### config.mk
export PLATFORM = asap7
export DESIGN_NAME = mac_result_collector
export DESIGN_NICKNAME = d
export VERILOG_FILES = /design/src/rtl/mac_result_collector.sv
export SDC_FILE = /design/constraint.sdc
export NUM_CORES = 1
export LEC_CHECK = 0
export BUFFER_PORTS_ARGS = -buffer_cell BUFx2_ASAP7_75t_R
export CORE_ASPECT_RATIO = 1.4
export CORE_MARGIN = 1
export CORE_UTILIZATION = 53
export CORNER = TC
export CTS_BUF_LIST = BUFx8_ASAP7_75t_R
export DETAILED_ROUTE_END_ITERATION = 8
export PLACE_DENSITY = 0.87
export REMOVE_ABC_BUFFERS = 1
export SKIP_CTS_REPAIR_TIMING = 1
export SLEW_MARGIN = 20
export SYNTH_ARGS = -nofsm -noshare
export SYNTH_HDL_FRONTEND = slang
export SYNTH_SLANG_ARGS = --single-unit
### constraint.sdc
# times in ps, capacitances in fF
create_clock -name clk -period 760 [get_ports clk]
set_input_delay 152 -clock clk [delete_from_list [all_inputs] [get_ports clk]]
set_output_delay 152 -clock clk [all_outputs]
set_load 1 [all_outputs]
### src/rtl/mac_result_collector.sv
// Realigns super_MAC flags, accumulates channel-group passes, rescales/saturates and queues results.
// Result appears MAC_LATENCY+1 cycles after the last issue; upstream is throttled by a combinational credit.
module mac_result_collector #(
    parameter int ACCUMULATOR_WIDTH = 32,
    parameter int OUTPUT_WIDTH      = 16,
    parameter int OUT_SCALE         = 8,
    parameter int MAC_LATENCY       = 2,
    parameter int FIFO_DEPTH        = 4
) (
    input  logic                                clk,
    input  logic                                arst_n_in,
    input  logic                                issue_valid_in,
    input  logic                                issue_first_in,
    input  logic                                issue_last_in,
    input  logic signed [ACCUMULATOR_WIDTH-1:0] mac_in,
    output logic                                issue_ready_out,
    output logic                                out_valid,
    input  logic                                out_ready,
    output logic        [OUTPUT_WIDTH-1:0]      out_data,
    output logic                                sat_flag,
    output logic                                err_flag
);

    localparam int AW     = ACCUMULATOR_WIDTH;
    localparam int OW     = OUTPUT_WIDTH;
    localparam int PTR_W  = $clog2(FIFO_DEPTH);
    localparam int CNT_W  = PTR_W + 1;
    localparam int PEND_W = $clog2(FIFO_DEPTH + MAC_LATENCY + 1);

    localparam logic signed [AW:0]   ACC_MAX = {2'b00, {(AW-1){1'b1}}};
    localparam logic signed [AW:0]   ACC_MIN = {2'b11, {(AW-1){1'b0}}};
    localparam logic signed [AW-1:0] OUT_MAX = {{(AW-OW+1){1'b0}}, {(OW-1){1'b1}}};
    localparam logic signed [AW-1:0] OUT_MIN = {{(AW-OW+1){1'b1}}, {(OW-1){1'b0}}};

    logic [MAC_LATENCY-1:0] r_dv;
    logic [MAC_LATENCY-1:0] r_df;
    logic [MAC_LATENCY-1:0] r_dl;
    logic signed [AW-1:0]   r_acc;
    logic [OW-1:0]          r_mem [FIFO_DEPTH];
    logic [PTR_W-1:0]       r_wr_ptr;
    logic [PTR_W-1:0]       r_rd_ptr;
    logic [CNT_W-1:0]       r_count;
    logic                   r_sat;
    logic                   r_err;

    logic                   w_d_valid;
    logic                   w_d_first;
    logic                   w_d_last;
    logic signed [AW:0]     w_sum;
    logic                   w_acc_hi;
    logic                   w_acc_lo;
    logic signed [AW-1:0]   w_acc_clamped;
    logic signed [AW-1:0]   w_acc_next;
    logic signed [AW-1:0]   w_shifted;
    logic                   w_res_hi;
    logic                   w_res_lo;
    logic [OW-1:0]          w_res;
    logic                   w_push_req;
    logic                   w_pop;
    logic                   w_full;
    logic                   w_drop;
    logic                   w_push;
    logic                   w_acc_sat;
    logic                   w_res_sat;
    logic [PEND_W-1:0]      w_pending;

    assign w_d_valid = r_dv[MAC_LATENCY-1];
    assign w_d_first = r_df[MAC_LATENCY-1];
    assign w_d_last  = r_dl[MAC_LATENCY-1];

    // One guard bit is enough to detect overflow of a two-operand signed add.
    assign w_sum         = {mac_in[AW-1], mac_in} + {r_acc[AW-1], r_acc};
    assign w_acc_hi      = w_sum > ACC_MAX;
    assign w_acc_lo      = w_sum < ACC_MIN;
    assign w_acc_clamped = w_acc_hi ? ACC_MAX[AW-1:0] :
                           w_acc_lo ? ACC_MIN[AW-1:0] : w_sum[AW-1:0];
    assign w_acc_next    = w_d_first ? mac_in : w_acc_clamped;

    assign w_shifted = w_acc_next >>> OUT_SCALE;
    assign w_res_hi  = w_shifted > OUT_MAX;
    assign w_res_lo  = w_shifted < OUT_MIN;
    assign w_res     = w_res_hi ? OUT_MAX[OW-1:0] :
                       w_res_lo ? OUT_MIN[OW-1:0] : w_shifted[OW-1:0];

    assign w_push_req = w_d_valid & w_d_last;
    assign w_pop      = out_valid & out_ready;
    assign w_full     = r_count == CNT_W'(FIFO_DEPTH);
    assign w_drop     = w_push_req & w_full & ~w_pop;
    assign w_push     = w_push_req & ~w_drop;
    assign w_acc_sat  = w_d_valid & ~w_d_first & (w_acc_hi | w_acc_lo);
    assign w_res_sat  = w_push_req & (w_res_hi | w_res_lo);

    // Results still inside the MAC pipeline already own a FIFO slot.
    always_comb begin
        w_pending = PEND_W'(r_count);
        for (int i = 0; i < MAC_LATENCY; i++) begin
            w_pending = w_pending + PEND_W'(r_dl[i]);
        end
    end

    assign issue_ready_out = w_pending < PEND_W'(FIFO_DEPTH);
    assign out_valid       = r_count != '0;
    assign out_data        = out_valid ? r_mem[r_rd_ptr] : '0;
    assign sat_flag        = r_sat;
    assign err_flag        = r_err;

    always_ff @(posedge clk or negedge arst_n_in) begin
        if (!arst_n_in) begin
            r_dv <= '0;
            r_df <= '0;
            r_dl <= '0;
        end else begin
            r_dv[0] <= issue_valid_in;
            r_df[0] <= issue_valid_in & issue_first_in;
            r_dl[0] <= issue_valid_in & issue_last_in;
            for (int i = 1; i < MAC_LATENCY; i++) begin
                r_dv[i] <= r_dv[i-1];
                r_df[i] <= r_df[i-1];
                r_dl[i] <= r_dl[i-1];
            end
        end
    end

    always_ff @(posedge clk or negedge arst_n_in) begin
        if (!arst_n_in) begin
            r_acc <= '0;
        end else if (w_d_valid) begin
            r_acc <= w_acc_next;
        end
    end

    always_ff @(posedge clk) begin
        if (w_push) begin
            r_mem[r_wr_ptr] <= w_res;
        end
    end

    always_ff @(posedge clk or negedge arst_n_in) begin
        if (!arst_n_in) begin
            r_wr_ptr <= '0;
            r_rd_ptr <= '0;
            r_count  <= '0;
        end else begin
            if (w_push) begin
                r_wr_ptr <= r_wr_ptr + PTR_W'(1);
            end
            if (w_pop) begin
                r_rd_ptr <= r_rd_ptr + PTR_W'(1);
            end
            case ({w_push, w_pop})
                2'b10:   r_count <= r_count + CNT_W'(1);
                2'b01:   r_count <= r_count - CNT_W'(1);
                default: r_count <= r_count;
            endcase
        end
    end

    always_ff @(posedge clk or negedge arst_n_in) begin
        if (!arst_n_in) begin
            r_sat <= 1'b0;
            r_err <= 1'b0;
        end else begin
            r_sat <= r_sat | w_acc_sat | w_res_sat;
            r_err <= r_err | w_drop;
        end
    end

endmodule

==> results of run 1 <==
==> power by group <==
part           total [mW]  internal [mW]  switching (mW)
Clock               0.113         0.0461          0.0664
Sequential          0.371          0.304          0.0661
Combinational       0.994          0.508           0.486
Total                1.48          0.859           0.619
==> synthesized netlist by cell type (all sizes together) <==
| master | number |
|---|---|
| OR4 | 7 |
| OA211 | 84 |
| AO21 | 89 |
| OAI22 | 11 |
| AND4 | 4 |
| OA222 | 1 |
| OAI21 | 12 |
| NAND2 | 114 |
| INV | 110 |
| AOI21 | 25 |
| AOI211 | 7 |
| OR5 | 2 |
| AO22 | 11 |
| DFFASRHQN | 47 |
| TIEHI | 1 |
| AO32 | 10 |
| XNOR2 | 53 |
| OA31 | 3 |
| AO222 | 1 |
| OR3 | 23 |
| AND2 | 91 |
| DFFHQN | 64 |
| OA21 | 52 |
| NOR2 | 43 |
| AO211 | 4 |
| FA | 2 |
| BUF | 61 |
| NAND3 | 1 |
| AOI221 | 1 |
| AO31 | 1 |
| MAJ | 12 |
| OR2 | 23 |
| AND3 | 33 |
| AND5 | 3 |
| OA22 | 3 |
| AO221 | 40 |
| XOR2 | 3 |
| AOI22 | 1 |
==> registers in the layout (all words and copies together), names as in the netlist <==
name,count
r_mem,64
r_acc,32
r_count,3
r_df,2
r_dl,2
r_dv,2
r_rd_ptr,2
r_wr_ptr,2
err_flag,1
sat_flag,1
==> per-layer routing <==
| metal | wire length, um | global-route usage, % |
|---|---|---|
| M7 | 0 | 0 |
| M6 | 0 | 0 |
| M5 | 76 | 2.57 |
| M4 | 257 | 2.13 |
| M3 | 1560 | 26.0 |
| M2 | 877 | 21.3 |
==> layout make-up <==
class                   count  area share [%]
clock buffers               9            1.10
clock inverters             7           0.756
inverters                 110            3.42
multi-input cells         770            58.2
flip-flops and latches    111            25.6
well taps                 136            2.78
tie cells                  47            1.44
repair buffers            118            6.77
==> cell families (layout without fill, tap and decap cells) <==
family,after synthesis,after routing,share of synthesized area (%)
AOI/OAI and AO/OA,356,356,32.0
xor gates and xnor gates,56,56,6.94
adders and majority gates,14,14,1.53
buffers and inverters,171,244,7.66
DFF,111,111,28.2
other,1,47,0.0338
and+or+nand+nor,344,344,23.6
==> worst paths after layout <==
path                       cells past startpoint           to
max                                           20  r_mem[3][2]
min                                            1      r_df[1]
max reg2reg                                   19  r_mem[3][2]
min reg2reg                                    1      r_df[1]
max in group asynchronous                      1    r_acc[12]
min in group asynchronous                      1    r_acc[27]
==> flow_summary.yaml, run 1 <==
run_status:
  run_status: "finished clean"
finish:
  fillers: 1299
  most-common-layout-cells: "NAND2x1, INVx1, AND2x2, AO21x1, OA211x2"
  layout.cells.non_filler: 1308
  seqCellArea_sq_um: 36.5
  area_delta_synth_final_pct: 10.3
  drive_gt1_share_pct: 40.4
  design_area_sq_um: 143
  multi_input_area_sq_um: 83.0
  layout_commonest_cell: "NAND2x1"
  diodes: 0
  utilization_pct: 59.0
  nNetsFinal: 1207
timing:
  drv_slew: 0
  period_needed_ps: 733
  skew_ps: 6.17
  fmax_ghz: 1.36
  final.hold.worst_slack_ps: 45.6
  tightest_slew_ps: 229
  finalHoldViolations: 0
  fin_ws_ps: 26.7
  setup_tns_ps: 0
  rsz0062_at_grt: "false"
  fin_crit_sh_pct: 96.5
  slew_headroom_pct: 28.5
  finalSetupViolCount: 0
route:
  wire_per_inst_um: 2.12
  num_vias: 10000
  route.detailed.drc: 0
  firstDrtPassIters: 4
  antenna_left: 0
  avgViaCountPerCell: 7.67
  drt_iter0_drc: 222
  totalWireLength_um: 2770
grt:
  grt_max_degree: 66
  grt_pass1_vias: 9254
  grt_pass1_wl_um: 4390
  track_usage_pct: 10.9
  grt_overflow: 0
synthesis:
  yosysTopAreaCellShare_pct: 14.4
  synth.avg_cell_area_sq_um: 0.123
  syn_area_sq_um: 129
  synthCells: 1053
  ys_types: 49
  ys_ff_latch: 111
  ys_top_cells_by_area: "DFFHQNx1, DFFASRHQNx1, NAND2x1"
  yosys.area.top_type: "DFFHQNx1"
  ys_warn_count: 1
  ys_seq_area_share_pct: 28.2
placed_design:
  place_inst: 1292
  port_buffers: 57
  pre_cts_slack_ps: -18.6
  postPlaceCellArea_sq_um: 140
  hpwl_um: 2150
  place_congestion: 0.639
setup_path:
  r2r_setup_slack_ps: 45
  arrival_ps: 785
  critical_path.top_delay_family: "compound AO/OA/AOI/OAI gates"
  critical_path_class: "in -> reg"
  cp-startpoint: "mac_in[14]"
  worstReg2RegStart: "r_acc[2]"
  worst-path-buf-inv: 1
  crit_fanout: 28
  startpoint_type: "input pin"
  crit_path_top_delay_cell: "FAx1"
  critPathCaptureType: "register"
  slowest_delay_ps: 66
  crit_chain: "BUFx2 -> XNOR2x2 -> AND2x2 -> AND3x1 -> OA21x2 -> AO21x1 -> OA31x2 -> OA211x2 -> OAI22x1 -> FAx1 -> NAND2x1 -> NAND2x1 -> OR3x1 -> AOI21x1 -> AOI21x1 -> AO21x1 -> AND5x1 -> OR5x1 -> OA21x2 -> OA211x2"
  required_ps: 812
pwr:
  p_per_area_mw_per_mm2: 10400
  power.total_mw: 1.48
  irDropWorstVdd_mv: 2.67
  p_leak_nw: 107
clock_tree:
  numCtsBuffers: 9
  cts_tree: "done"
  clock_sinks: 111
  insertion_delay_ps: 60
  clkTransAtPathRegs_ps: 21
  cts-htree-levels: 3
  clockBufferDepth: 2
  cts_root_buf: "BUFx8"
floorplan:
  row_count: 68
  die_w_um: 15.2
  io_pins: 58
  coreArea_sq_um: 242
  die_y_um: 20.5
  die_area_sq_um: 312
  initial_core_util_pct: 53.5
hold_path:
  hold_class: "reg -> reg"
  hp-start: "r_df[0]"
job:
  maxCapViolCount: 0
No activity file was read; power rests on OpenSTA's default activity.
==> run 2: changes to the inputs <==
REMOVE_ABC_BUFFERS = not set   (was 1)
==> flow_summary.yaml, run 2 (synthesized netlist as in run 1, its figures left out) <==
timing:
  drv_slew: 0
  period_needed_ps: 743
  skew_ps: 5.22
  fin_ws_ps: 17.2
  slew_headroom_pct: 29.7
  fmax_ghz: 1.35
  finalHoldViolations: 0
  fin_crit_sh_pct: 97.7
  rsz0062_at_grt: "false"
  finalSetupViolCount: 0
  tightest_slew_ps: 225
  final.hold.worst_slack_ps: 47.6
  setup_tns_ps: 0
clock_tree:
  clock_sinks: 111
  cts_root_buf: "BUFx8"
  cts-htree-levels: 3
  numCtsBuffers: 9
  cts_tree: "done"
  clkTransAtPathRegs_ps: 21
  clockBufferDepth: 2
  insertion_delay_ps: 60
finish:
  drive_gt1_share_pct: 41.7
  nNetsFinal: 1232
  layout.cells.non_filler: 1333
  regMostFlops: "r_mem"
  layout_commonest_cell: "NAND2x1"
  largest_reg_flops: 64
  largestRegisters: "r_mem: 64 flops, r_acc: 32 flops, r_count: 3 flops"
  diodes: 0
  most-common-layout-cells: "NAND2x1, INVx1, AND2x2, AO21x1, OA211x2"
  area_delta_synth_final_pct: 12.7
route:
  antenna_left: 0
  drt_iter0_drc: 330
  wire_per_inst_um: 2.14
  avgViaCountPerCell: 7.57
  route.detailed.drc: 0
  firstDrtPassIters: 5
  num_vias: 10100
  totalWireLength_um: 2850
floorplan:
  coreArea_sq_um: 242
  die_area_sq_um: 312
  io_pins: 58
  row_count: 68
  die_y_um: 20.5
  initial_core_util_pct: 53.5
  die_w_um: 15.2
setup_path:
  rr_endpoint: "r_mem[0][1]"
  r2r_cells: 20
  critPathCaptureType: "register"
  critical_path_class: "in -> reg"
  startpoint_type: "input pin"
  r2r_setup_slack_ps: 35
  required_ps: 807
  arrival_ps: 789
  crit_fanout: 8
  worstReg2RegStart: "r_acc[2]"
pwr:
  clkPwrFrac_pct: 7.9
  pwr-share-seq_pct: 24.2
  sw_frac_of_total_pct: 41.4
  p_per_area_mw_per_mm2: 10500
  p_int_uw: 895
  irDropWorstVdd_mv: 2.89
  p_leak_nw: 112
  power_switching_uw: 633
  comb_power_share_pct: 67.9
placed_design:
  pre_cts_slack_ps: -40.7
  place_inst: 1317
  place_congestion: 0.600
  port_buffers: 57
  hpwl_um: 2220
grt:
  grt_max_degree: 66
  grt_pass1_wl_um: 4400
  grt_pass1_vias: 9340
  track_usage_pct: 11.0
  grt_overflow: 0
hold_path:
  hold_class: "reg -> reg"
  min_to: "r_df[1]"
  min_path_cells: 1
  hp-start: "r_df[0]"
run_status:
  run_status: "finished clean"
job:
  maxCapViolCount: 0
-- run 2: changes by cell type in the layout (fill, tap and decap cells not counted), sizes merged --
cell	delta
BUF	+26
CKINVDC	+1
INV	-2
-- run 2: final cells by class --
type,instances,area (sq um)
multi-input combinational,770,83.2
inverter,110,4.88
tap,136,3.97
timing repair buffer,143,12.3
clock inverter,6,1.28
clock buffer,10,1.75
tie,47,2.06
fill,1192,96.1
sequential,111,36.5
-- run 2: worst max-delay path by stage --
stage	startpoint	to	slack, ps	cells after the start
global placement	mac_in[0]	r_mem[2][2]	-30	21
CTS	mac_in[1]	r_mem[2][8]	26	21
finish	mac_in[1]	r_mem[2][8]	17	21
floorplan	mac_in[22]	r_mem[0][10]	-43	22
detailed placement	mac_in[1]	r_mem[2][8]	-41	21
global route	mac_in[1]	r_mem[3][7]	7	21
-- run 2: power groups by stage --
stage / clock [mW] / sequential [mW] / combinational [mW]
after floorplan: 0 / 0.364 / 0.846
after global placement: 0 / 0.375 / 1.02
after detailed placement: 0 / 0.376 / 1.03
after CTS: 0.120 / 0.370 / 1.03
after global routing: 0.125 / 0.376 / 1.08
final: 0.120 / 0.370 / 1.04
-- run 2: critical path: stages --
cell	delay, ps
BUFx2	19
AO222x2	41
OA211x2	42
AO211x2	27
AND5x1	24
OA31x2	27
OA211x2	34
OAI22x1	19
FAx1	52
BUFx3	30
NAND2x1	17
NAND2x1	38
OR3x1	31
NOR2x1	11
AO21x1	23
OR4x1	41
AOI21x1	19
AND5x1	50
BUFx6f	22
AO21x1	33
OA211x2	32
-- run 2: stage by stage --
stage                     total power [mW]  util, %  instance area [sq um]
after detailed placement              1.41     59.0                    143
after global routing                  1.58     60.3                    146
after global placement                1.39     59.0                    143
final                                 1.53     60.3                    146
after CTS                             1.52     60.3                    146
after floorplan                       1.21        -                    132
-- run 2: metal layers --
metal | routed length, um | vias to the layer above | GRT usage (%)
M4 | 281 | 104 | 1.79
M5 | 121 | 0 | 4.00
M1 | - | 3912 | -
M7 | 0 | - | 0
M3 | 1590 | 652 | 26.5
M2 | 853 | 5420 | 20.6
M6 | 0 | 0 | 0
==> run 3: changes to the inputs <==
PLACE_DENSITY = not set   (was 0.87)
PLACE_DENSITY_LB_ADDON = 0.3   (was not set)
==> flow_summary.yaml, run 3 (synthesized netlist as in run 1, its figures left out) <==
grt:
  grt_pass1_wl_um: 4610
  track_usage_pct: 11.7
  grt_max_degree: 54
  grt_pass1_vias: 9232
  grt_overflow: 0
route:
  highest_layer: "M5"
  route.detailed.drc: 0
  wire_per_inst_um: 2.28
  firstDrtPassIters: 4
  routed-wl-m4_um: 208
  m3_length_um: 1720
  avgViaCountPerCell: 7.65
  antenna_left: 0
  totalWireLength_um: 2990
  wl_m2_um: 967
  num_vias: 10000
  drt_iter0_drc: 364
setup_path:
  critPathCaptureType: "register"
  required_ps: 813
  r2r_setup_slack_ps: 49
  critical_path_class: "in -> reg"
  arrival_ps: 777
  crit_fanout: 8
  startpoint_type: "input pin"
floorplan:
  initial_core_util_pct: 53.5
  io_pins: 58
  die_w_um: 15.2
  die_area_sq_um: 312
  die_y_um: 20.5
  row_count: 68
  coreArea_sq_um: 242
placed_design:
  hpwl_um: 2340
  pre_cts_slack_ps: -22.0
  place_congestion: 0.634
  postPlaceCellArea_sq_um: 141
  place_inst: 1295
  port_buffers: 57
finish:
  utilization_pct: 59.2
  multi_input_area_sq_um: 83.2
  regMostFlops: "r_mem"
  largest_reg_flops: 64
  nNetsFinal: 1210
  drive_gt1_share_pct: 40.6
  design_area_sq_um: 143
  largestRegisters: "r_mem: 64 flops, r_acc: 32 flops, r_count: 3 flops"
  seqCellArea_sq_um: 36.5
  layout_commonest_cell: "NAND2x1"
  layout.cells.non_filler: 1311
  diodes: 0
  fillers: 1401
  most-common-layout-cells: "NAND2x1, INVx1, AND2x2, AO21x1, OA211x2"
  area_delta_synth_final_pct: 10.7
clock_tree:
  cts_root_buf: "BUFx8"
  insertion_delay_ps: 62
  clock_sinks: 111
  numCtsBuffers: 9
  cts-htree-levels: 3
  clockBufferDepth: 2
  clkTransAtPathRegs_ps: 22
  cts_tree: "done"
timing:
  rsz0062_at_grt: "false"
  final.hold.worst_slack_ps: 46.4
  period_needed_ps: 725
  finalSetupViolCount: 0
  finalHoldViolations: 0
  tightest_slew_ps: 247
  fin_ws_ps: 35.4
  skew_ps: 7.26
  fin_crit_sh_pct: 95.3
  slew_headroom_pct: 22.8
  fmax_ghz: 1.38
  drv_slew: 0
pwr:
  p_leak_nw: 108
  p_per_area_mw_per_mm2: 10400
  irDropWorstVdd_mv: 2.94
hold_path:
  hold_class: "reg -> reg"
run_status:
  run_status: "finished clean"
job:
  maxCapViolCount: 0
[run 3: cell type report]
type                            count  area share [%]
Clock inverter                      7           0.733
Tie cell                           47            1.44
Inverter                          110            3.41
Timing Repair Buffer              121            7.01
Clock buffer                        9            1.10
Multi-Input combinational cell    770            58.1
Sequential cell                   111            25.5
Tap cell                          136            2.77
[run 3: worst paths after layout]
path	startpoint	endpoint	cells past startpoint
max	mac_in[14]	r_mem[2][9]	21
min	r_df[0]	r_df[1]	1
max reg2reg	r_acc[2]	r_mem[2][9]	20
min reg2reg	r_df[0]	r_df[1]	1
max in group asynchronous	arst_n_in	r_acc[14]	1
min in group asynchronous	arst_n_in	r_acc[18]	1
[run 3: layer usage]
layer | vias to the layer above | GRT usage (%)
M1 | 3868 | -
M2 | 5620 | 22.6
M3 | 472 | 28.5
M4 | 73 | 1.84
M5 | 0 | 3.17
M6 | 0 | 0
M7 | - | 0
[run 3: stage by stage]
stage | total power [mW] | TNS (ps)
floorplan | 1.21 | -1924
global placement | 1.37 | -579
detailed placement | 1.37 | -1103
CTS | 1.48 | 0
global route | 1.54 | 0
finish | 1.49 | 0
[run 3: power breakdown]
part	internal (mW)	switching [mW]	total, mW
registers	0.305	0.0712	0.376
clock network	0.0458	0.0663	0.112
logic	0.509	0.489	0.998
total	0.859	0.626	1.49
[run 3: worst max-delay path, stage by stage]
cell     delay, ps
BUFx2           19
XNOR2x2         38
AND2x2          25
AND3x1          21
OA21x2          26
AO21x1          25
OA31x2          26
OA211x2         33
OAI22x1         20
FAx1            66
NAND2x1         38
BUFx3           31
AND3x1          31
AND3x1          28
AOI21x1         10
AO21x1          22
AND5x1          24
OR5x1           43
BUFx3           25
OA21x2          36
AO221x1         35
